The PDK used here is IHP SG13G2 with a modified .lib file: the timing, capacitance and power values were changed, while the .lef, .gds and wire RC files are unchanged. All results below are for the modified .lib, and differ from what the original PDK gives.

[src/rtl/datapath_multiplicacao.sv]
// ---------------------------------------------------------------------------
// datapath_multiplicacao
//
// Shift-and-add datapath for an 8x8 unsigned multiplier. An external control
// FSM sequences it one multiplier bit per cycle; this block holds the
// operands, the bit-index counter, the running sum and the registered result.
//
// Ports
//   Clk        in   1   rising-edge clock
//   Rst        in   1   synchronous active-high reset
//   A          in   8   multiplicand (unsigned), loaded while limpaCont=1
//   B          in   8   multiplier   (unsigned), loaded while limpaCont=1
//   ativCont   in   1   counter select: 0 = increment, 1 = hold
//   acumula    in   1   accumulator select: 0 = add partial product, 1 = hold
//   limpaCont  in   1   idle/load: clear counter and accumulator, load operands
//   contador   out  3   current bit index, fed back to the control FSM
//   Produto    out  16  last completed product
//   Pronto     out  1   one-cycle pulse when Produto shows a new result
// ---------------------------------------------------------------------------
module datapath_multiplicacao (
    input  logic        Clk,
    input  logic        Rst,
    input  logic [7:0]  A,
    input  logic [7:0]  B,
    input  logic        ativCont,
    input  logic        acumula,
    input  logic        limpaCont,
    output logic [2:0]  contador,
    output logic [15:0] Produto,
    output logic        Pronto
);

    logic [7:0]  r_a;
    logic [7:0]  r_b;
    logic [15:0] r_acc;
    logic [2:0]  r_contador;
    logic [15:0] r_produto;
    logic        r_pronto;

    logic [15:0] w_p;
    logic [15:0] w_soma;

    // Partial product for the current bit: multiplicand shifted to the bit
    // position, widened first so the shift never loses the upper bits.
    always_comb begin
        w_p = 16'd0;
        if (r_b[r_contador]) begin
            w_p = {8'd0, r_a} << r_contador;
        end else begin
            w_p = 16'd0;
        end
    end

    // Running sum including the current bit; at index 7 this is the final
    // product, so the bit-7 term never has to pass through the accumulator.
    assign w_soma = r_acc + w_p;

    // Operand, counter and accumulator registers.
    always_ff @(posedge Clk) begin
        if (Rst) begin
            r_a        <= 8'd0;
            r_b        <= 8'd0;
            r_acc      <= 16'd0;
            r_contador <= 3'd0;
        end else if (limpaCont) begin
            // Idle/load has priority over both step controls.
            r_a        <= A;
            r_b        <= B;
            r_acc      <= 16'd0;
            r_contador <= 3'd0;
        end else begin
            if (!ativCont) begin
                r_contador <= r_contador + 3'd1;
            end else begin
                r_contador <= r_contador;
            end
            if (!acumula) begin
                r_acc <= w_soma;
            end else begin
                r_acc <= r_acc;
            end
        end
    end

    // Result capture: happens only on the last bit of a running operation,
    // so an abort through limpaCont or Rst never publishes a partial sum.
    always_ff @(posedge Clk) begin
        if (Rst) begin
            r_produto <= 16'd0;
            r_pronto  <= 1'b0;
        end else if (!limpaCont && (r_contador == 3'd7)) begin
            r_produto <= w_soma;
            r_pronto  <= 1'b1;
        end else begin
            r_produto <= r_produto;
            r_pronto  <= 1'b0;
        end
    end

    assign contador = r_contador;
    assign Produto  = r_produto;
    assign Pronto   = r_pronto;

endmodule
[config.mk]
export PLATFORM = ihp-sg13g2
export DESIGN_NAME = datapath_multiplicacao
export DESIGN_NICKNAME = d
export VERILOG_FILES = /design/src/rtl/datapath_multiplicacao.sv
export SDC_FILE = /design/constraint.sdc
export NUM_CORES = 1
export LEC_CHECK = 0
export BUFFER_PORTS_ARGS = -buffer_cell sg13g2_buf_2
export CELL_PAD_IN_SITES_DETAIL_PLACEMENT = 0
export CELL_PAD_IN_SITES_GLOBAL_PLACEMENT = 2
export CORE_MARGIN = 20
export CORE_UTILIZATION = 42
export DETAILED_ROUTE_END_ITERATION = 6
export HOLD_SLACK_MARGIN = 0.03
export LIB_FILES = /design/modified/sg13g2_stdcell_typ_1p20V_25C.lib
export PLACE_DENSITY_LB_ADDON = 0.3
export SLEW_MARGIN = 20
export SYNTH_ARGS = -nofsm -noshare
export SYNTH_HDL_FRONTEND = slang
export SYNTH_SLANG_ARGS = --single-unit
[constraint.sdc]
create_clock -name Clk -period 2.95 [get_ports Clk]
set_clock_uncertainty 0.15 [all_clocks]
set_input_delay 0.295 -clock Clk [delete_from_list [all_inputs] [get_ports Clk]]
set_output_delay 0.295 -clock Clk [all_outputs]
set_load 0.05 [all_outputs]
[ihp-sg13g2_excerpts/config.mk]
# Some lines of ihp-sg13g2/config.mk
# The design's config.mk overrides what is set with ?=.
export DONT_USE_CELLS += \
sg13g2_lgcp_1 \
sg13g2_sighold \
sg13g2_slgcp_1 \
sg13g2_dfrbp_2
export MIN_ROUTING_LAYER    ?= Metal2
export MAX_ROUTING_LAYER    ?= Metal5
[ihp-sg13g2_excerpts/tech.lef]
# Some lines of ihp-sg13g2/lef/sg13g2_tech.lef
LAYER Metal1
  TYPE ROUTING ;
  DIRECTION HORIZONTAL ;
  PITCH 0.42 ;
  WIDTH 0.16 ;
END Metal1
LAYER Metal2
  TYPE ROUTING ;
  DIRECTION VERTICAL ;
  PITCH 0.48 ;
  WIDTH 0.20 ;
END Metal2
LAYER Metal3
  TYPE ROUTING ;
  DIRECTION HORIZONTAL ;
  PITCH 0.42 ;
  WIDTH 0.20 ;
END Metal3
LAYER Metal4
  TYPE ROUTING ;
  DIRECTION VERTICAL ;
  PITCH 0.48 ;
  WIDTH 0.20 ;
END Metal4
LAYER Metal5
  TYPE ROUTING ;
  DIRECTION HORIZONTAL ;
  PITCH 0.42 ;
  WIDTH 0.20 ;
END Metal5
# Some lines of ihp-sg13g2/lef/sg13g2_stdcell.lef
SITE CoreSite
  CLASS CORE ;
  SIZE 0.48 BY 3.78 ;
END CoreSite
[ihp-sg13g2_excerpts/setRC.tcl]
# Some lines of ihp-sg13g2/setRC.tcl
# Resistance in kohm and capacitance in pF, per um of wire. Final timing uses extracted values instead.
set_layer_rc -layer Metal2 -resistance 2.53519E-03 -capacitance 1.69121E-04
set_layer_rc -layer Metal3 -resistance 1.54329E-03 -capacitance 1.82832E-04
set_layer_rc -layer Metal4 -resistance 6.31424E-04 -capacitance 1.66454E-04
set_layer_rc -layer Metal5 -resistance 6.84051E-04 -capacitance 8.57431E-05
set_wire_rc -signal -resistance 2.07259E-03 -capacitance 1.73072E-04
set_wire_rc -clock -resistance 2.48603E-03 -capacitance 1.44812E-04
[ihp-sg13g2_excerpts/modified/cells.lib]
/* Modified .lib (not the original IHP SG13G2 values) */
/* An excerpt, not the whole library; the values are the modified ones that the flow read. It holds,
   for a selection of cell families, the type with the most total area after synthesis (run 1). It
   also covers part of the worst setup path after layout (run 1). Delay tables are given for some
   arcs of that path, cut to the rows and columns near its slews and loads. Of an arc's conditions,
   only those that set its delay on the path are kept. Further tables are examples, with their first
   few index points only. Other cells, attributes and tables are omitted. */
/* /design/modified/sg13g2_stdcell_typ_1p20V_25C.lib (modified) */
library (sg13g2_stdcell_typ_1p20V_25C) {
  delay_model : table_lookup;
  capacitive_load_unit (1,pf);
  leakage_power_unit : "1pW";
  time_unit : "1ns";
  voltage_unit : "1V";
  nom_voltage : 1.2;
  power_lut_template (POWER_7x7ds1) {
    variable_1 : input_transition_time;
    variable_2 : total_output_net_capacitance;
  }
  lu_table_template (TIMING_DELAY_7x7ds1) {
    variable_1 : input_net_transition;
    variable_2 : total_output_net_capacitance;
  }
  power_lut_template (passive_POWER_7x1ds1) {
    variable_1 : input_transition_time;
  }
  cell (sg13g2_a21o_1) {
    area : 12.7008;
    pin (X) {
      direction : "output";
      function : "((A1*A2)+B1)";
      max_capacitance : 0.3;
      timing () {
        related_pin : "A2";
        timing_sense : positive_unate;
        timing_type : combinational;
        when : "!B1";
        cell_fall (TIMING_DELAY_7x7ds1) {
          index_1 ("0.0186, 0.0966, 0.174");
          index_2 ("0.001, 0.0234, 0.039");
          values ( \
            "0.0573152, 0.0940688, 0.114691", \
            "0.0751283, 0.112257, 0.132844", \
            "0.0875252, 0.125438, 0.146195" \
          );
        }
      }
    }
    pin (A1) {
      direction : "input";
      capacitance : 0.00214689;
      rise_capacitance : 0.00214088;
      fall_capacitance : 0.0021529;
    }
    pin (A2) {
      direction : "input";
      capacitance : 0.0022178;
      rise_capacitance : 0.0022526;
      fall_capacitance : 0.00218299;
    }
    pin (B1) {
      direction : "input";
      capacitance : 0.00207899;
      rise_capacitance : 0.00212981;
      fall_capacitance : 0.00202817;
    }
  }
  cell (sg13g2_a21oi_1) {
    area : 9.072;
    cell_leakage_power : 81.2787;
    pin (Y) {
      direction : "output";
      function : "!((A1*A2)+B1)";
      max_capacitance : 0.3;
      internal_power () {
        related_pin : "B1";
        rise_power (POWER_7x7ds1) {
          index_1 ("0.0186, 0.0966");
          index_2 ("0.001, 0.0234");
          values ( \
            "0.00185202, 0.00222153", \
            "0.00180293, 0.00201601" \
          );
        }
      }
    }
    pin (A1) {
      direction : "input";
      capacitance : 0.002381;
      rise_capacitance : 0.00235888;
      fall_capacitance : 0.00240312;
    }
    pin (A2) {
      direction : "input";
      capacitance : 0.0024091;
      rise_capacitance : 0.0024457;
      fall_capacitance : 0.0023725;
    }
    pin (B1) {
      direction : "input";
      capacitance : 0.00227385;
      rise_capacitance : 0.00232955;
      fall_capacitance : 0.00221815;
    }
  }
  cell (sg13g2_and2_1) {
    area : 9.072;
    cell_leakage_power : 48.1635;
    pin (X) {
      direction : "output";
      function : "(A*B)";
      max_capacitance : 0.3;
      timing () {
        related_pin : "A";
        timing_sense : positive_unate;
        timing_type : combinational;
        cell_rise (TIMING_DELAY_7x7ds1) {
          index_1 ("0.0186, 0.0966");
          index_2 ("0.001, 0.0234, 0.039");
          values ( \
            "0.0437563, 0.0891541, 0.117998", \
            "0.0650016, 0.111042, 0.139836" \
          );
        }
      }
    }
    pin (A) {
      direction : "input";
      capacitance : 0.00177979;
      rise_capacitance : 0.00178106;
      fall_capacitance : 0.00177852;
    }
    pin (B) {
      direction : "input";
      capacitance : 0.00177528;
      rise_capacitance : 0.00181265;
      fall_capacitance : 0.00173792;
    }
  }
  cell (sg13g2_buf_1) {
    area : 7.2576;
    cell_leakage_power : 80.5314;
    pin (X) {
      direction : "output";
      function : "A";
      max_capacitance : 0.3;
      timing () {
        related_pin : "A";
        timing_sense : positive_unate;
        timing_type : combinational;
        cell_rise (TIMING_DELAY_7x7ds1) {
          index_1 ("0.0186, 0.0966, 0.174");
          index_2 ("0.039, 0.0648, 0.108");
          values ( \
            "0.100101, 0.145416, 0.22111", \
            "0.121511, 0.166755, 0.242565", \
            "0.135036, 0.180356, 0.256065" \
          );
        }
      }
    }
    pin (A) {
      direction : "input";
      capacitance : 0.00178808;
      rise_capacitance : 0.00181126;
      fall_capacitance : 0.0017649;
    }
  }
  cell (sg13g2_dfrbpq_1) {
    area : 48.9888;
    cell_leakage_power : 296.099;
    pin (Q) {
      direction : "output";
      function : "IQ";
      max_capacitance : 0.3;
      timing () {
        related_pin : "CLK";
        timing_sense : non_unate;
        timing_type : rising_edge;
        cell_rise (TIMING_DELAY_7x7ds1) {
          index_1 ("0.0186, 0.0966");
          index_2 ("0.001, 0.0234, 0.039");
          values ( \
            "0.134428, 0.190538, 0.22779", \
            "0.166739, 0.223344, 0.260695" \
          );
        }
      }
    }
    pin (CLK) {
      direction : "input";
      capacitance : 0.00235423;
      rise_capacitance : 0.00252395;
      fall_capacitance : 0.00215622;
      internal_power () {
        rise_power (passive_POWER_7x1ds1) {
          index_1 ("0.0186, 0.0966, 0.174");
          values ( \
            "0.0132562, 0.0127926, 0.0128243" \
          );
        }
      }
    }
    pin (D) {
      direction : "input";
      capacitance : 0.00120668;
      rise_capacitance : 0.0011981;
      fall_capacitance : 0.00121526;
    }
    pin (RESET_B) {
      direction : "input";
      capacitance : 0.00432366;
      rise_capacitance : 0.0043321;
      fall_capacitance : 0.00431662;
    }
    ff (IQ,IQN) {
      clear : "RESET_B'";
      clocked_on : "CLK";
      next_state : "D";
    }
  }
  cell (sg13g2_inv_1) {
    area : 5.4432;
    cell_leakage_power : 28.3514;
    pin (Y) {
      direction : "output";
      function : "!(A)";
      max_capacitance : 0.3;
      timing () {
        related_pin : "A";
        timing_sense : negative_unate;
        timing_type : combinational;
        cell_rise (TIMING_DELAY_7x7ds1) {
          index_1 ("0.0186, 0.0966");
          index_2 ("0.001, 0.0234, 0.039");
          values ( \
            "0.0133671, 0.055183, 0.0832891", \
            "0.0258917, 0.0827964, 0.112022" \
          );
        }
      }
    }
    pin (A) {
      direction : "input";
      capacitance : 0.0026954;
      rise_capacitance : 0.00274405;
      fall_capacitance : 0.00264677;
    }
  }
  cell (sg13g2_mux2_1) {
    area : 18.144;
    pin (X) {
      direction : "output";
      function : "(!S*A0)+(S*A1)";
      max_capacitance : 0.3;
      timing () {
        related_pin : "S";
        timing_sense : negative_unate;
        timing_type : combinational;
        when : "(A0 * !A1)";
        cell_rise (TIMING_DELAY_7x7ds1) {
          index_1 ("0.0186, 0.0966, 0.174");
          index_2 ("0.001, 0.0234");
          values ( \
            "0.11094, 0.177412", \
            "0.142908, 0.209481", \
            "0.16279, 0.229337" \
          );
        }
      }
    }
    pin (A0) {
      direction : "input";
      capacitance : 0.00219663;
      rise_capacitance : 0.00223018;
      fall_capacitance : 0.00216308;
    }
    pin (A1) {
      direction : "input";
      capacitance : 0.00227884;
      rise_capacitance : 0.00231225;
      fall_capacitance : 0.00224543;
    }
    pin (S) {
      direction : "input";
      capacitance : 0.00398974;
      rise_capacitance : 0.00402631;
      fall_capacitance : 0.00395318;
    }
  }
  cell (sg13g2_mux4_1) {
    area : 38.1024;
    cell_leakage_power : 265.036;
    pin (X) {
      direction : "output";
      function : "(A0*(!S0*!S1))+(A1*(S0*!S1))+(A2*(!S0*S1))+(A3*(S0*S1))";
      max_capacitance : 0.3;
    }
    pin (A0) {
      direction : "input";
      capacitance : 0.0021981;
      rise_capacitance : 0.00223245;
      fall_capacitance : 0.00216375;
    }
    pin (A1) {
      direction : "input";
      capacitance : 0.00218019;
      rise_capacitance : 0.00221243;
      fall_capacitance : 0.00214796;
    }
    pin (A2) {
      direction : "input";
      capacitance : 0.00219703;
      rise_capacitance : 0.00223001;
      fall_capacitance : 0.00216405;
    }
    pin (A3) {
      direction : "input";
      capacitance : 0.00224582;
      rise_capacitance : 0.00227788;
      fall_capacitance : 0.00221375;
    }
    pin (S0) {
      direction : "input";
      capacitance : 0.00651654;
      rise_capacitance : 0.00776622;
      fall_capacitance : 0.00526685;
    }
    pin (S1) {
      direction : "input";
      capacitance : 0.00396426;
      rise_capacitance : 0.00400791;
      fall_capacitance : 0.00392061;
    }
  }
  cell (sg13g2_nand2_1) {
    area : 7.2576;
    cell_leakage_power : 60.9342;
    pin (Y) {
      direction : "output";
      function : "!(A*B)";
      max_capacitance : 0.3;
      internal_power () {
        related_pin : "B";
        rise_power (POWER_7x7ds1) {
          index_1 ("0.0186, 0.0966, 0.174");
          index_2 ("0.001, 0.0234, 0.039");
          values ( \
            "0.00149616, 0.00160932, 0.00159039", \
            "0.00137915, 0.00150491, 0.00150889", \
            "0.00146838, 0.00145761, 0.00148607" \
          );
        }
      }
    }
    pin (A) {
      direction : "input";
      capacitance : 0.00225103;
      rise_capacitance : 0.00228356;
      fall_capacitance : 0.00221849;
    }
    pin (B) {
      direction : "input";
      capacitance : 0.00232293;
      rise_capacitance : 0.0024149;
      fall_capacitance : 0.00223096;
    }
  }
  cell (sg13g2_nand4_1) {
    area : 10.8864;
    pin (Y) {
      direction : "output";
      function : "!(A*B*C*D)";
      max_capacitance : 0.3;
      timing () {
        related_pin : "C";
        timing_sense : negative_unate;
        timing_type : combinational;
        cell_rise (TIMING_DELAY_7x7ds1) {
          index_1 ("0.0966, 0.174");
          index_2 ("0.001, 0.0234, 0.039");
          values ( \
            "0.0433423, 0.0948666, 0.124656", \
            "0.0554828, 0.118837, 0.151444" \
          );
        }
      }
    }
    pin (A) {
      direction : "input";
      capacitance : 0.0022394;
      rise_capacitance : 0.00226393;
      fall_capacitance : 0.00221487;
    }
    pin (B) {
      direction : "input";
      capacitance : 0.00234807;
      rise_capacitance : 0.00242344;
      fall_capacitance : 0.00227268;
    }
    pin (C) {
      direction : "input";
      capacitance : 0.00236267;
      rise_capacitance : 0.00244797;
      fall_capacitance : 0.00227738;
    }
    pin (D) {
      direction : "input";
      capacitance : 0.00233949;
      rise_capacitance : 0.00243459;
      fall_capacitance : 0.00224439;
    }
  }
  cell (sg13g2_nor2_1) {
    area : 7.2576;
    cell_leakage_power : 36.4863;
    pin (Y) {
      direction : "output";
      function : "!(A+B)";
      max_capacitance : 0.3;
    }
    pin (A) {
      direction : "input";
      capacitance : 0.00240214;
      rise_capacitance : 0.00237962;
      fall_capacitance : 0.00242465;
    }
    pin (B) {
      direction : "input";
      capacitance : 0.00230606;
      rise_capacitance : 0.00236429;
      fall_capacitance : 0.00224782;
    }
  }
  cell (sg13g2_nor2_2) {
    area : 10.8864;
    pin (Y) {
      direction : "output";
      function : "!(A+B)";
      max_capacitance : 0.3;
      timing () {
        related_pin : "B";
        timing_sense : negative_unate;
        timing_type : combinational;
        cell_rise (TIMING_DELAY_7x7ds1) {
          index_1 ("0.0186, 0.0966, 0.174");
          index_2 ("0.001, 0.0234");
          values ( \
            "0.0273336, 0.0873991", \
            "0.0453947, 0.117253", \
            "0.0546885, 0.142219" \
          );
        }
      }
    }
    pin (A) {
      direction : "input";
      capacitance : 0.00458462;
      rise_capacitance : 0.0045485;
      fall_capacitance : 0.00462074;
    }
    pin (B) {
      direction : "input";
      capacitance : 0.00442741;
      rise_capacitance : 0.00454338;
      fall_capacitance : 0.00431143;
    }
  }
  cell (sg13g2_o21ai_1) {
    area : 9.072;
    cell_leakage_power : 53.1888;
    pin (Y) {
      direction : "output";
      function : "!((A1+A2)*B1)";
      max_capacitance : 0.3;
      timing () {
        related_pin : "A2";
        timing_sense : negative_unate;
        timing_type : combinational;
        cell_rise (TIMING_DELAY_7x7ds1) {
          index_1 ("0.0186, 0.0966, 0.174");
          index_2 ("0.001, 0.0234");
          values ( \
            "0.039769, 0.147128", \
            "0.0597702, 0.171355", \
            "0.0738086, 0.195021" \
          );
        }
      }
    }
    pin (A1) {
      direction : "input";
      capacitance : 0.00296696;
      rise_capacitance : 0.00304848;
      fall_capacitance : 0.00288545;
    }
    pin (A2) {
      direction : "input";
      capacitance : 0.00293973;
      rise_capacitance : 0.00310424;
      fall_capacitance : 0.00277522;
    }
    pin (B1) {
      direction : "input";
      capacitance : 0.00282447;
      rise_capacitance : 0.00290367;
      fall_capacitance : 0.00274528;
    }
  }
  cell (sg13g2_or4_1) {
    area : 14.5152;
    cell_leakage_power : 47.1614;
    pin (X) {
      direction : "output";
      function : "(A+B+C+D)";
      max_capacitance : 0.3;
      timing () {
        related_pin : "B";
        timing_sense : positive_unate;
        timing_type : combinational;
        cell_fall (TIMING_DELAY_7x7ds1) {
          index_1 ("0.0186, 0.0966, 0.174");
          index_2 ("0.001, 0.0234, 0.039");
          values ( \
            "0.1505, 0.222654, 0.256881", \
            "0.172516, 0.244801, 0.279178", \
            "0.188955, 0.261746, 0.296318" \
          );
        }
      }
    }
    pin (A) {
      direction : "input";
      capacitance : 0.00178562;
      rise_capacitance : 0.0017947;
      fall_capacitance : 0.00177653;
    }
    pin (B) {
      direction : "input";
      capacitance : 0.00172303;
      rise_capacitance : 0.00174725;
      fall_capacitance : 0.00169882;
    }
    pin (C) {
      direction : "input";
      capacitance : 0.00170043;
      rise_capacitance : 0.00173561;
      fall_capacitance : 0.00166526;
    }
    pin (D) {
      direction : "input";
      capacitance : 0.00164378;
      rise_capacitance : 0.00171573;
      fall_capacitance : 0.00157183;
    }
  }
  cell (sg13g2_tiehi) {
    area : 7.2576;
    cell_leakage_power : 31.3557;
    pin (L_HI) {
      direction : "output";
      function : "1";
    }
  }
  cell (sg13g2_xnor2_1) {
    area : 14.5152;
    cell_leakage_power : 142.18;
    pin (Y) {
      direction : "output";
      function : "!(A^B)";
      max_capacitance : 0.3;
      timing () {
        related_pin : "A";
        timing_sense : non_unate;
        timing_type : combinational;
        cell_rise (TIMING_DELAY_7x7ds1) {
          index_1 ("0.0186, 0.0966");
          index_2 ("0.001, 0.0234");
          values ( \
            "0.0299179, 0.102528", \
            "0.0450658, 0.120221" \
          );
        }
      }
    }
    pin (A) {
      direction : "input";
      capacitance : 0.00410391;
      rise_capacitance : 0.00412814;
      fall_capacitance : 0.00407968;
    }
    pin (B) {
      direction : "input";
      capacitance : 0.00371447;
      rise_capacitance : 0.00373002;
      fall_capacitance : 0.00369892;
    }
  }
}
The following results are with the modified .lib, not the original.
* Word level (Yosys, flattened, before mapping)
Cells that the tools add are included.
** Word-level totals
- Memories :: 0
- Latch bits :: 0
- RAM bits :: 0
- ROM bits :: 0
- Logic and storage cells :: 18
- Input bits :: 21
- Output and inout bits :: 20
- Bits in registers :: 52
** Cells by class
- Bitwise logic cells :: 0
- Divide/modulo/power cells :: 0
- Multipliers :: 0
- Shift-type cells :: 1
- Mux-type cells :: 4
- Magnitude comparators :: 1
- Reductions and logical operators :: 3
- Add/sub/neg operators :: 2
- Equal/unequal tests :: 1
** Operators with widths (count)
- $add 16x16->16 :: 1
- $mux 16 :: 1
- $shl 8x3->16 :: 1
- $lt 3x4->1 const B :: 1
- $add 3x1->3 const B :: 1
- $bmux 1 s3 :: 1
- $eq 3x3->1 const B :: 1
- $mux 1 :: 2
- $reduce_or 2->1 :: 1
- $logic_and 1x1->1 :: 1
- $logic_not 1->1 :: 1

* Depth between registers and ports, before layout
Gate-level depths: netlist (run 1).
- Depth after elaboration :: 4
- Depth in mapped cells :: 16
- Gate-level depth less buffers :: 11

* Least setup slack after synthesis (run 1)
OpenSTA, ideal clock, no wires.
- Kind :: reg2reg
- Start point :: reg r_contador[0] (netlist: contador[0])
- End point :: reg r_acc[13]
- Stages on the path, launching flop included :: 17
- Data required time :: 2696 ps
- Data arrival time :: 1561 ps
- Setup slack :: 1135 ps
- Cell sequence :: dfrbpq_1 -> buf_8 -> mux4_1 -> and2_1 -> buf_4 -> and3_1 -> or4_1 -> buf_4 -> o21ai_1 -> buf_2 -> nand4_1 -> nand4_1 -> nand3_1 -> buf_4 -> a21o_1 -> mux2_1 -> mux2_1
** On the way
- Cells in the longest elaborated chain, start to end :: 4
- Elaborated cells on any way between the ends :: 5
- Those cells by class :: add/sub: 1; shift: 1; mux: 3
** Ends and longest elaborated chain
- start, declared :: RTL line 36 : logic [2:0] r_contador;
- start signal, assigned :: RTL line 73 : r_contador <= r_contador + 3'd1;
- start signal, assigned :: RTL line 75 : r_contador <= r_contador;
- $bmux 1 s3 :: RTL line 47 : if (r_b[r_contador]) begin
- $mux 1 (implied by the code) :: RTL line 47
- $mux 16 * :: RTL line 47
- $add 16x16->16 * :: RTL line 56 : assign w_soma = r_acc + w_p;
- end signal, assigned :: RTL line 78 : r_acc <= w_soma;
- end signal, assigned :: RTL line 80 : r_acc <= r_acc;
- end, declared :: RTL line 35 : logic [15:0] r_acc;
Mark *: on every way between the ends. The rest lies on a longest branch, timed or not. The select of a mux whose other input is x is not followed.
A chain may end at the register's enable or synchronous reset.

* Worst setup path after layout (run 1)
Same ends and word-level chain as after synthesis.

* Use of the excerpt's cells after synthesis (run 1)
** Instances and area
- dfrbpq_1 :: count 52, total area 2547.4 um2
- nand2_1 :: count 74, total area 537.1 um2
- a21oi_1 :: count 46, total area 417.3 um2
- nor2_1 :: count 49, total area 355.6 um2
- xnor2_1 :: count 19, total area 275.8 um2
- mux4_1 :: count 7, total area 266.7 um2
- buf_1 :: count 35, total area 254.0 um2
- mux2_1 :: count 14, total area 254.0 um2
- o21ai_1 :: count 22, total area 199.6 um2
- and2_1 :: count 12, total area 108.9 um2
- nand4_1 :: count 10, total area 108.9 um2
- a21o_1 :: count 7, total area 88.9 um2
- inv_1 :: count 11, total area 59.9 um2
- or4_1 :: count 3, total area 43.5 um2
- nor2_2 :: count 1, total area 10.9 um2
- tiehi :: count 1, total area 7.3 um2
- other types (17) :: count 91, total area 990.3 um2
- all cells :: count 454, total area 6526.1 um2

* Worst setup path after layout (run 1), arc by arc
With extracted wires. A load is pins plus wire; the timer also models wire resistance, so a delay can differ from the table's value at that load.
** Launch
- Kind :: reg2reg
- Clock arrival at the launching flip-flop :: 0.1322 ns
** Arc by arc
- dfrbpq_1 :: timing arc CLK->Q, transitions rise->rise, wire delay to the input 0.0000 ns, input transition 0.0302 ns, fanout 4, load capacitance 0.0138 pF, cell delay 0.1713 ns, arrival at the output 0.3034 ns
- buf_1 :: timing arc A->X, transitions rise->rise, wire delay to the input 0.0001 ns, input transition 0.0556 ns, fanout 7, load capacitance 0.0452 pF, cell delay 0.1206 ns, arrival at the output 0.4241 ns
- mux4_1 :: timing arc S0->X, transitions rise->fall, wire delay to the input 0.0011 ns, input transition 0.1192 ns, fanout 5, load capacitance 0.0248 pF, cell delay 0.3128 ns, arrival at the output 0.7380 ns
- nor2_2 :: timing arc B->Y, transitions fall->rise, wire delay to the input 0.0003 ns, input transition 0.0980 ns, fanout 3, load capacitance 0.0106 pF, cell delay 0.0765 ns, arrival at the output 0.8148 ns
- nor4_1 :: timing arc B->Y, transitions rise->fall, wire delay to the input 0.0001 ns, input transition 0.0626 ns, fanout 1, load capacitance 0.0039 pF, cell delay 0.0498 ns, arrival at the output 0.8647 ns
- or4_1 :: timing arc B->X, transitions fall->fall, wire delay to the input 0.0000 ns, input transition 0.0355 ns, fanout 5, load capacitance 0.0189 pF, cell delay 0.2127 ns, arrival at the output 1.0774 ns
- o21ai_1 :: timing arc A2->Y, transitions fall->rise, wire delay to the input 0.0002 ns, input transition 0.0794 ns, fanout 6, load capacitance 0.0185 pF, cell delay 0.1418 ns, arrival at the output 1.2194 ns
- nand4_1 :: timing arc A->Y, transitions rise->fall, wire delay to the input 0.0002 ns, input transition 0.1444 ns, fanout 3, load capacitance 0.0110 pF, cell delay 0.1220 ns, arrival at the output 1.3416 ns
- nand4_1 :: timing arc C->Y, transitions fall->rise, wire delay to the input 0.0002 ns, input transition 0.1097 ns, fanout 3, load capacitance 0.0103 pF, cell delay 0.0676 ns, arrival at the output 1.4093 ns
- nand3_1 :: timing arc B->Y, transitions rise->fall, wire delay to the input 0.0001 ns, input transition 0.0506 ns, fanout 5, load capacitance 0.0158 pF, cell delay 0.1043 ns, arrival at the output 1.5137 ns
- a21o_1 :: timing arc A2->X, transitions fall->fall, wire delay to the input 0.0001 ns, input transition 0.1004 ns, fanout 2, load capacitance 0.0088 pF, cell delay 0.0887 ns, arrival at the output 1.6025 ns
- mux2_1 :: timing arc S->X, transitions fall->rise, wire delay to the input 0.0000 ns, input transition 0.0248 ns, fanout 1, load capacitance 0.0059 pF, cell delay 0.1281 ns, arrival at the output 1.7306 ns
- mux2_1 :: timing arc S->X, transitions rise->fall, wire delay to the input 0.0001 ns, input transition 0.0407 ns, fanout 1, load capacitance 0.0018 pF, cell delay 0.1444 ns, arrival at the output 1.8750 ns
** At the end point
- Data arrival time :: 1.8751 ns
- Data required time :: 2.8338 ns
- Setup slack :: 0.9588 ns

The following results are with the modified .lib, not the original.
==> summary.txt, run 1 <==
Synthesis
  – Synthesis-stage register bit count: 52
  – Post-synth top area cell: dfrbpq_1
  – Gate Count Post-Synth: roughly 450
  – Main flop type after synthesis: dfrbpq_1
  – Mapped Area: between 6000 and 7000 µm²
  – Syn Area/Cell: 14.4 µm²
  – Synth top area cells: dfrbpq_1 39%, nand2_1 8.2%, a21oi_1 6.4%, nor2_1 5.4%, xnor2_1 4.2%
  – Share of the synthesized area in the top cell type: between 30% and 40%
  – Sequential fraction of the synthesis area: 39.0%
  – Synth cell types: 33
  – Yosys warns: 1

Global route
  – Grt Metal3 use: roughly 11%
  – Antenna violations before repair: 0
  – Total congestion overflow: 0
  – First-pass GRT wire length: 20.8 mm
  – Largest net degree at the start of global routing: 9
  – Vias in the first global route: 3318
  – Grt Metal4 use: 0%
  – Total GRT Usage: under 10%
  – Global-route Metal2 utilization: 16.3%
  – GRT Max-Usage Layer: Metal2

Place
  – Placement Cell Area: slightly above 7000 µm²
  – Routability cong.: 0.496
  – Place WS: 0.983 ns
  – Number of port buffers: 40
  – Dpl hpwl: 10.6 mm

STA
  – Hold violation total from the final report: 0
  – Final Setup Violations: 0
  – Final setup TNS: 0 ns
  – Max-fanout violation count: 0
  – RSZ-0062 raised after global routing: false
  – Fin crit period: 1.99 ns
  – Hold_ws: 0.0730 ns
  – Worst slew pin tran: 0.313 ns
  – FMAX: 502 MHz
  – Setup WS post-layout: ~0.96 ns
  – Max-slew violations: 0
  – Max transition margin: about 90%
  – Period utilisation layout: 67.5%

Hold path
  – Worst Hold Depth: 2
  – Worst Hold Path EP: Produto[3]
  – Hold_sp: Produto[3]
  – Hold crit path type: flip-flop to flip-flop

Worst setup path
  – Crit Path Max Fanout: 7
  – Worst reg-to-reg path cell count: 12
  – FF-to-FF setup slack: 0.96 ns
  – Setup CP Type: flip-flop to flip-flop
  – CP endpoint kind: flip-flop
  – RR Endpoint: r_acc[13]
  – Critical Path AT: 1.88 ns
  – Critical R2R Launch: contador[0]
  – Crit path required time: 2.83 ns
  – Worst Setup Start Kind: flip-flop

Final layout
  – Final instance area: 7260 µm²
  – Commonest cells after routing, fill and taps aside: 74 x nand2_1, 52 x dfrbpq_1, 52 x tiehi, 49 x nor2_1, 46 x a21oi_1
  – Commonest non-fill, non-tap cell in the layout: nand2_1
  – Diodes inserted: 0
  – Fraction of layout cells with a size suffix above 1: 9.36%
  – Fillers: approximately 940
  – Layout net count: 564
  – Synth-to-layout area growth: 11.2%

Detailed routing
  – Routed Antenna Nets: 0
  – Wire per inst: approximately 24 µm
  – Vias per cell: 5.87
  – Final wirelength: around 13 mm
  – DRC violations left: 0
  – Detailed Route Iter0 Violations: ~120
  – Vias: approximately 3200
  – Drt first pass iters: 4

Clock network
  – Clk root buf: buf_4
  – Cts hold-fix bufs: 0
  – Post-CTS sizing: 0
  – Clock Sinks: 52
  – Post-CTS setup buffers: 0
  – Clk Latency, worst-skew pair: 0.13 ns
  – CTS clk-pin slew, worst paths: 0.03 ns
  – CTS H-tree lvls: 3
  – CTS tree: built
  – CTS Buf Count: 9
  – Clock buffer depth: 2

Floorplan
  – Top Ports: 41
  – Row Count: 32
  – Die area: roughly 27000 µm²
  – Core ar.: between 15000 and 20000 µm²
  – # Taps: 0
  – Die width: 165 µm
  – Die height: 165 µm
  – Starting Density: 43.4%

Run status
  – Outcome: finished clean

Power
  – Leak: 278 nW
  – Worst vdd ir: 8.36 mV
  – PwrDens: approximately 210 nW/µm²

Run
  – Max Cap Violations: 0
power breakdown:
| group | internal, mW | total [mW] | switching (mW) |
|---|---|---|---|
| sequential | 1.16 | 1.17 | 0.00724 |
| combinational | 0.0309 | 0.0792 | 0.0483 |
| clock | 0.120 | 0.270 | 0.151 |
| total | 1.31 | 1.52 | 0.206 |
registers in the layout, indices dropped and copies added, names as in the netlist:
register,count
contador,3
Pronto,1
r_acc,16
r_a,8
r_b,8
Produto,16
cell type report:
type,count,area (µm²),share of cell area [%]
sequential,52,2550,35.1
multi-input combinational,346,3530,48.7
timing repair buffer,71,588,8.10
clock buffer,9,131,1.80
inverter,11,59.9,0.825
clock inverter,4,21.8,0.300
tie,52,377,5.20
metrics by stage:
| step | total power [mW] | utilization [%] | std cells |
|---|---|---|---|
| 2_1_floorplan | 1.23 | - | 505 |
| 3_3_place_gp | 1.26 | 47.3 | 532 |
| 3_5_place_dp | 1.26 | 47.3 | 532 |
| 4_1_cts | 1.53 | 48.3 | 545 |
| 5_1_grt | 1.57 | 48.3 | 545 |
| 6_report | 1.52 | 48.3 | 545 |
cells in the mapped netlist (all sizes together), types with 2 or more instances:
cell	count
a21o	7
a21oi	46
a22oi	9
and2	12
and3	5
buf	44
dfrbpq	52
inv	11
mux2	14
mux4	7
nand2	75
nand2b	7
nand3	24
nand3b	3
nand4	10
nor2	50
nor2b	6
nor3	7
nor4	5
o21ai	22
or2	2
or3	2
or4	3
xnor2	19
xor2	9
worst max-delay path by stage:
| stage | start | endpoint | slack (ns) |
|---|---|---|---|
| finish | contador[0] | r_acc[13] | 0.96 |
| global route | contador[0] | r_acc[13] | 0.84 |
| CTS | contador[0] | r_acc[13] | 0.98 |
| detailed placement | contador[0] | r_acc[13] | 0.98 |
| global placement | contador[0] | r_acc[13] | 1.07 |
| floorplan | contador[0] | r_acc[13] | 1.13 |
worst max-delay path, stage by stage, from the launching register on:
cell and delay, ns:
dfrbpq_1 0.17, buf_1 0.12, mux4_1 0.31, nor2_2 0.08
nor4_1 0.05, or4_1 0.21, o21ai_1 0.14, nand4_1 0.12
nand4_1 0.07, nand3_1 0.10, a21o_1 0.09, mux2_1 0.13
mux2_1 0.14
per-layer routing:
| metal | wire length (µm) | up-vias |
|---|---|---|
| Metal3 | 5850 | 42 |
| Metal4 | 225 | 0 |
| Metal1 | - | 1707 |
| Metal2 | 7010 | 1452 |
| Metal5 | 0 | - |
cell families after synthesis:
group,count (synthesis),share of synthesized area [%]
compound gates,85,12.5
xor+xnor,28,6.23
buf+inv,55,6.70
flops,52,39.0
mux,21,7.98
other cells,1,0.111
simple gates,212,27.4
No activity file was read; power rests on OpenSTA's default activity.
==> run 2, diff against run 1 <==
--- a/config.mk
+++ b/config.mk
@@ -9,7 +9,7 @@
 export CELL_PAD_IN_SITES_DETAIL_PLACEMENT = 0
 export CELL_PAD_IN_SITES_GLOBAL_PLACEMENT = 2
 export CORE_MARGIN = 20
-export CORE_UTILIZATION = 42
+export CORE_UTILIZATION = 35
 export DETAILED_ROUTE_END_ITERATION = 6
 export HOLD_SLACK_MARGIN = 0.03
 export LIB_FILES = /design/modified/sg13g2_stdcell_typ_1p20V_25C.lib
==> constraint.sdc (replaced) <==
create_clock -name Clk -period 1.7 [get_ports Clk]
set_clock_uncertainty 0.15 [all_clocks]
set_input_delay 0.17 -clock Clk [delete_from_list [all_inputs] [get_ports Clk]]
set_output_delay 0.17 -clock Clk [all_outputs]
set_load 0.05 [all_outputs]
The following results are with the modified .lib, not the original.
==> run 2 against run 1 <==
Compared with the run above:
- count of clock-buffer cells in the layout rose by 3
- combinational power rose by 120%
- critical path depth fell by 1
- total power rose by 78%
- final area rose by 7.9%
- first-iteration DRC count fell by 4.8%
- non-clock buffer count rose by 48
- critical endpoint unchanged
- via count rose by 4.3%
- maximum frequency rose by 20%
- setup slack got worse by 0.92 ns
- register-to-register slack got worse by 0.92 ns
- sequential power rose by 74%
==> summary.txt, run 2 (synthesis results as in run 1) <==
Run status
  – Outcome: finished clean

Final layout
  – Synth-to-layout area growth: 20.1%
  – Layout net count: 612 (+8.5%)
  – Final cell count without fillers: 596 (+9.4%)
  – Commonest non-fill, non-tap cell in the layout: nand2_1
  – Fillers: 1176 (+25%)
  – Final instance area: 7840 µm² (+7.9%)
  – Fraction of layout cells with a size suffix above 1: 9.73% (+0.37 points)
  – Diodes inserted: 0 (unchanged)
  – Final Util: 43.5% (-4.8 points)
  – Commonest cells after routing, fill and taps aside: 74 x nand2_1, 57 x buf_1, 52 x tiehi, 50 x dfrbpq_1, 49 x nor2_1

Worst setup path
  – Worst Setup Start Kind: flip-flop
  – CP Buf/Inv Count: 0 (-1)
  – Largest delay share family, worst path: multiplexers
  – Setup CP Type: flip-flop to flip-flop
  – Slowest-stage cell, CP: mux4_1
  – Critical R2R Launch: contador[0]
  – Critical Path Start: contador[0]
  – Crit Path Max Fanout: 8 (+1)
  – Crit path required time: 1.59 ns (-1.24 ns)
  – CP Cell Sequence: mux4_1, and2_1, and3_1, or4_1, o21ai_1, nand4_1, nand3_1, nand3_1, a21o_1, mux2_1, mux2_1
  – Critical Path AT: 1.55 ns (-0.33 ns)
  – Delay of the slowest cell on the worst path: 0.26 ns (-0.05 ns)
  – CP endpoint kind: flip-flop

Clock network
  – CTS tree: built
  – CTS Buf Count: 9 (unchanged)
  – Clk Latency, worst-skew pair: 0.14 ns (about the same)
  – Clock buffer depth: 2 (unchanged)
  – CTS H-tree lvls: 3 (unchanged)
  – Clock Sinks: 52 (unchanged)
  – CTS clk-pin slew, worst paths: 0.04 ns (about the same)
  – Clk root buf: buf_4

Floorplan
  – Row Count: 35 (+9.4%)
  – Die area: 31200 µm² (+15%)
  – Top Ports: 41 (unchanged)
  – Starting Density: 36.2% (-7.2 points)
  – Die height: 177 µm (+7.2%)
  – Die width: 177 µm (+7.2%)
  – Core ar.: 18000 µm² (+20%)
  – # Taps: 0 (unchanged)

Detailed routing
  – Routed Antenna Nets: 0 (unchanged)
  – DRC violations left: 0 (unchanged)
  – Vias: 3339 (+4.3%)
  – Detailed Route Iter0 Violations: 118 (-4.8%)
  – DRT Metal2 WL: 7.46 mm (+6.4%)
  – Drt first pass iters: 4 (unchanged)
  – DR WL Metal3: 6.23 mm (+6.5%)
  – Wire per inst: 23.7 µm (-1.4%)
  – Final wirelength: 14.1 mm (+7.9%)
  – Vias per cell: 5.60 (-4.6%)
  – Routed Metal4 length: 372 µm (+65%)

Power
  – Pwr Total: 2.71 mW (+78%)
  – Leak: 364 nW (+31%)
  – PwrDens: 345 nW/µm² (+65%)
  – Worst vdd ir: 4.82 mV (-42%)

STA
  – FMAX: 602 MHz (+20%)
  – Fin crit period: 1.66 ns (-0.329 ns)
  – Max-slew violations: 0 (unchanged)
  – Max-fanout violation count: 0 (unchanged)
  – Period utilisation layout: 97.7% (+30 points)
  – Worst slew pin tran: 0.177 ns (-0.137 ns)
  – Max transition margin: 93.0% (+5.5 points)
  – Hold violation total from the final report: 0 (unchanged)
  – RSZ-0062 raised after global routing: true
  – Final Setup Violations: 0 (unchanged)

Hold path
  – Hold_sp: ativCont
  – Hold crit path type: input port to flip-flop

Global route
  – Antenna violations before repair: 0 (unchanged)
  – Total GRT Usage: 6.31% (-0.44 points)
  – Vias in the first global route: 3501 (+5.5%)
  – First-pass GRT wire length: 22.5 mm (+8.1%)
  – Total congestion overflow: 0 (unchanged)
  – Largest net degree at the start of global routing: 9 (unchanged)

Place
  – Inst Count DP: 549 (+3.2%)
  – Dpl hpwl: 11.2 mm (+6.0%)
  – Routability cong.: 0.488 (-1.7%)
  – Placement Cell Area: 7240 µm² (+1.8%)
  – Number of port buffers: 40 (unchanged)

Run
  – Max Cap Violations: 0 (unchanged)
==> run 2: per-layer routing <==
layer / part of all wire, % / GRT usage [%] / up-vias
Metal2: 53 / 15.5 / 1473
Metal5: 0.36 / 0 / -
Metal3: 44 / 10.3 / 55
Metal1: - / - / 1807
Metal4: 2.6 / 0 / 4
==> run 2: power breakdown <==
part	internal (mW)	switching (mW)
Combinational	0.0862	0.0886
Sequential	2.02	0.0140
Clock	0.228	0.271
Total	2.33	0.374
==> run 2: path summary, 6_finish.rpt <==
kind / endpoint / slack, ns / depth (start not counted)
setup / recovery: r_acc[13] / 0.04 / 11
hold / removal: contador[2] / 0.05 / 4
setup reg to reg: r_acc[13] / 0.04 / 11
hold reg to reg: Produto[11] / 0.07 / 2
==> run 2: worst reg2reg max path, delay by kind of cell, from the launching register on <==
family          cells  stage delay [ns]
compound gates      2             0.16
simple gates        6             0.51
mux                 3             0.52
flops               1             0.21
==> run 2: timing repair <==
item | 4_1_cts | 5_1_grt
setup endpoints to repair | 0 | 7
setup buffers | 0 | 10
resized for setup | 0 | 4
hold endpoints to repair | 18 | 0
hold buffers | 21 | 0
==> run 2: through the flow <==
stage / hold WS, ns / setup TNS [ns] / worst slack, ns
after floorplan: 0.0560 / -0.00453 / -0.00453
after global placement: 0.0623 / 0 / 0.0731
after detailed placement: 0.0629 / 0 / 0.0420
after CTS: 0.0342 / 0 / 0.0370
after global routing: 0.0564 / -0.175 / -0.0536
final: 0.0454 / 0 / 0.0383
==> run 2: layout make-up <==
class / count / area [µm²] / area share [%]
repair buffers: 119 / 1130 / 14.5
clock buffers: 12 / 152 / 1.94
clock inverters: 4 / 21.8 / 0.278
flip-flops and latches: 52 / 2550 / 32.6
tie cells: 52 / 377 / 4.82
multi-input cells: 346 / 3540 / 45.2
inverters: 11 / 59.9 / 0.764
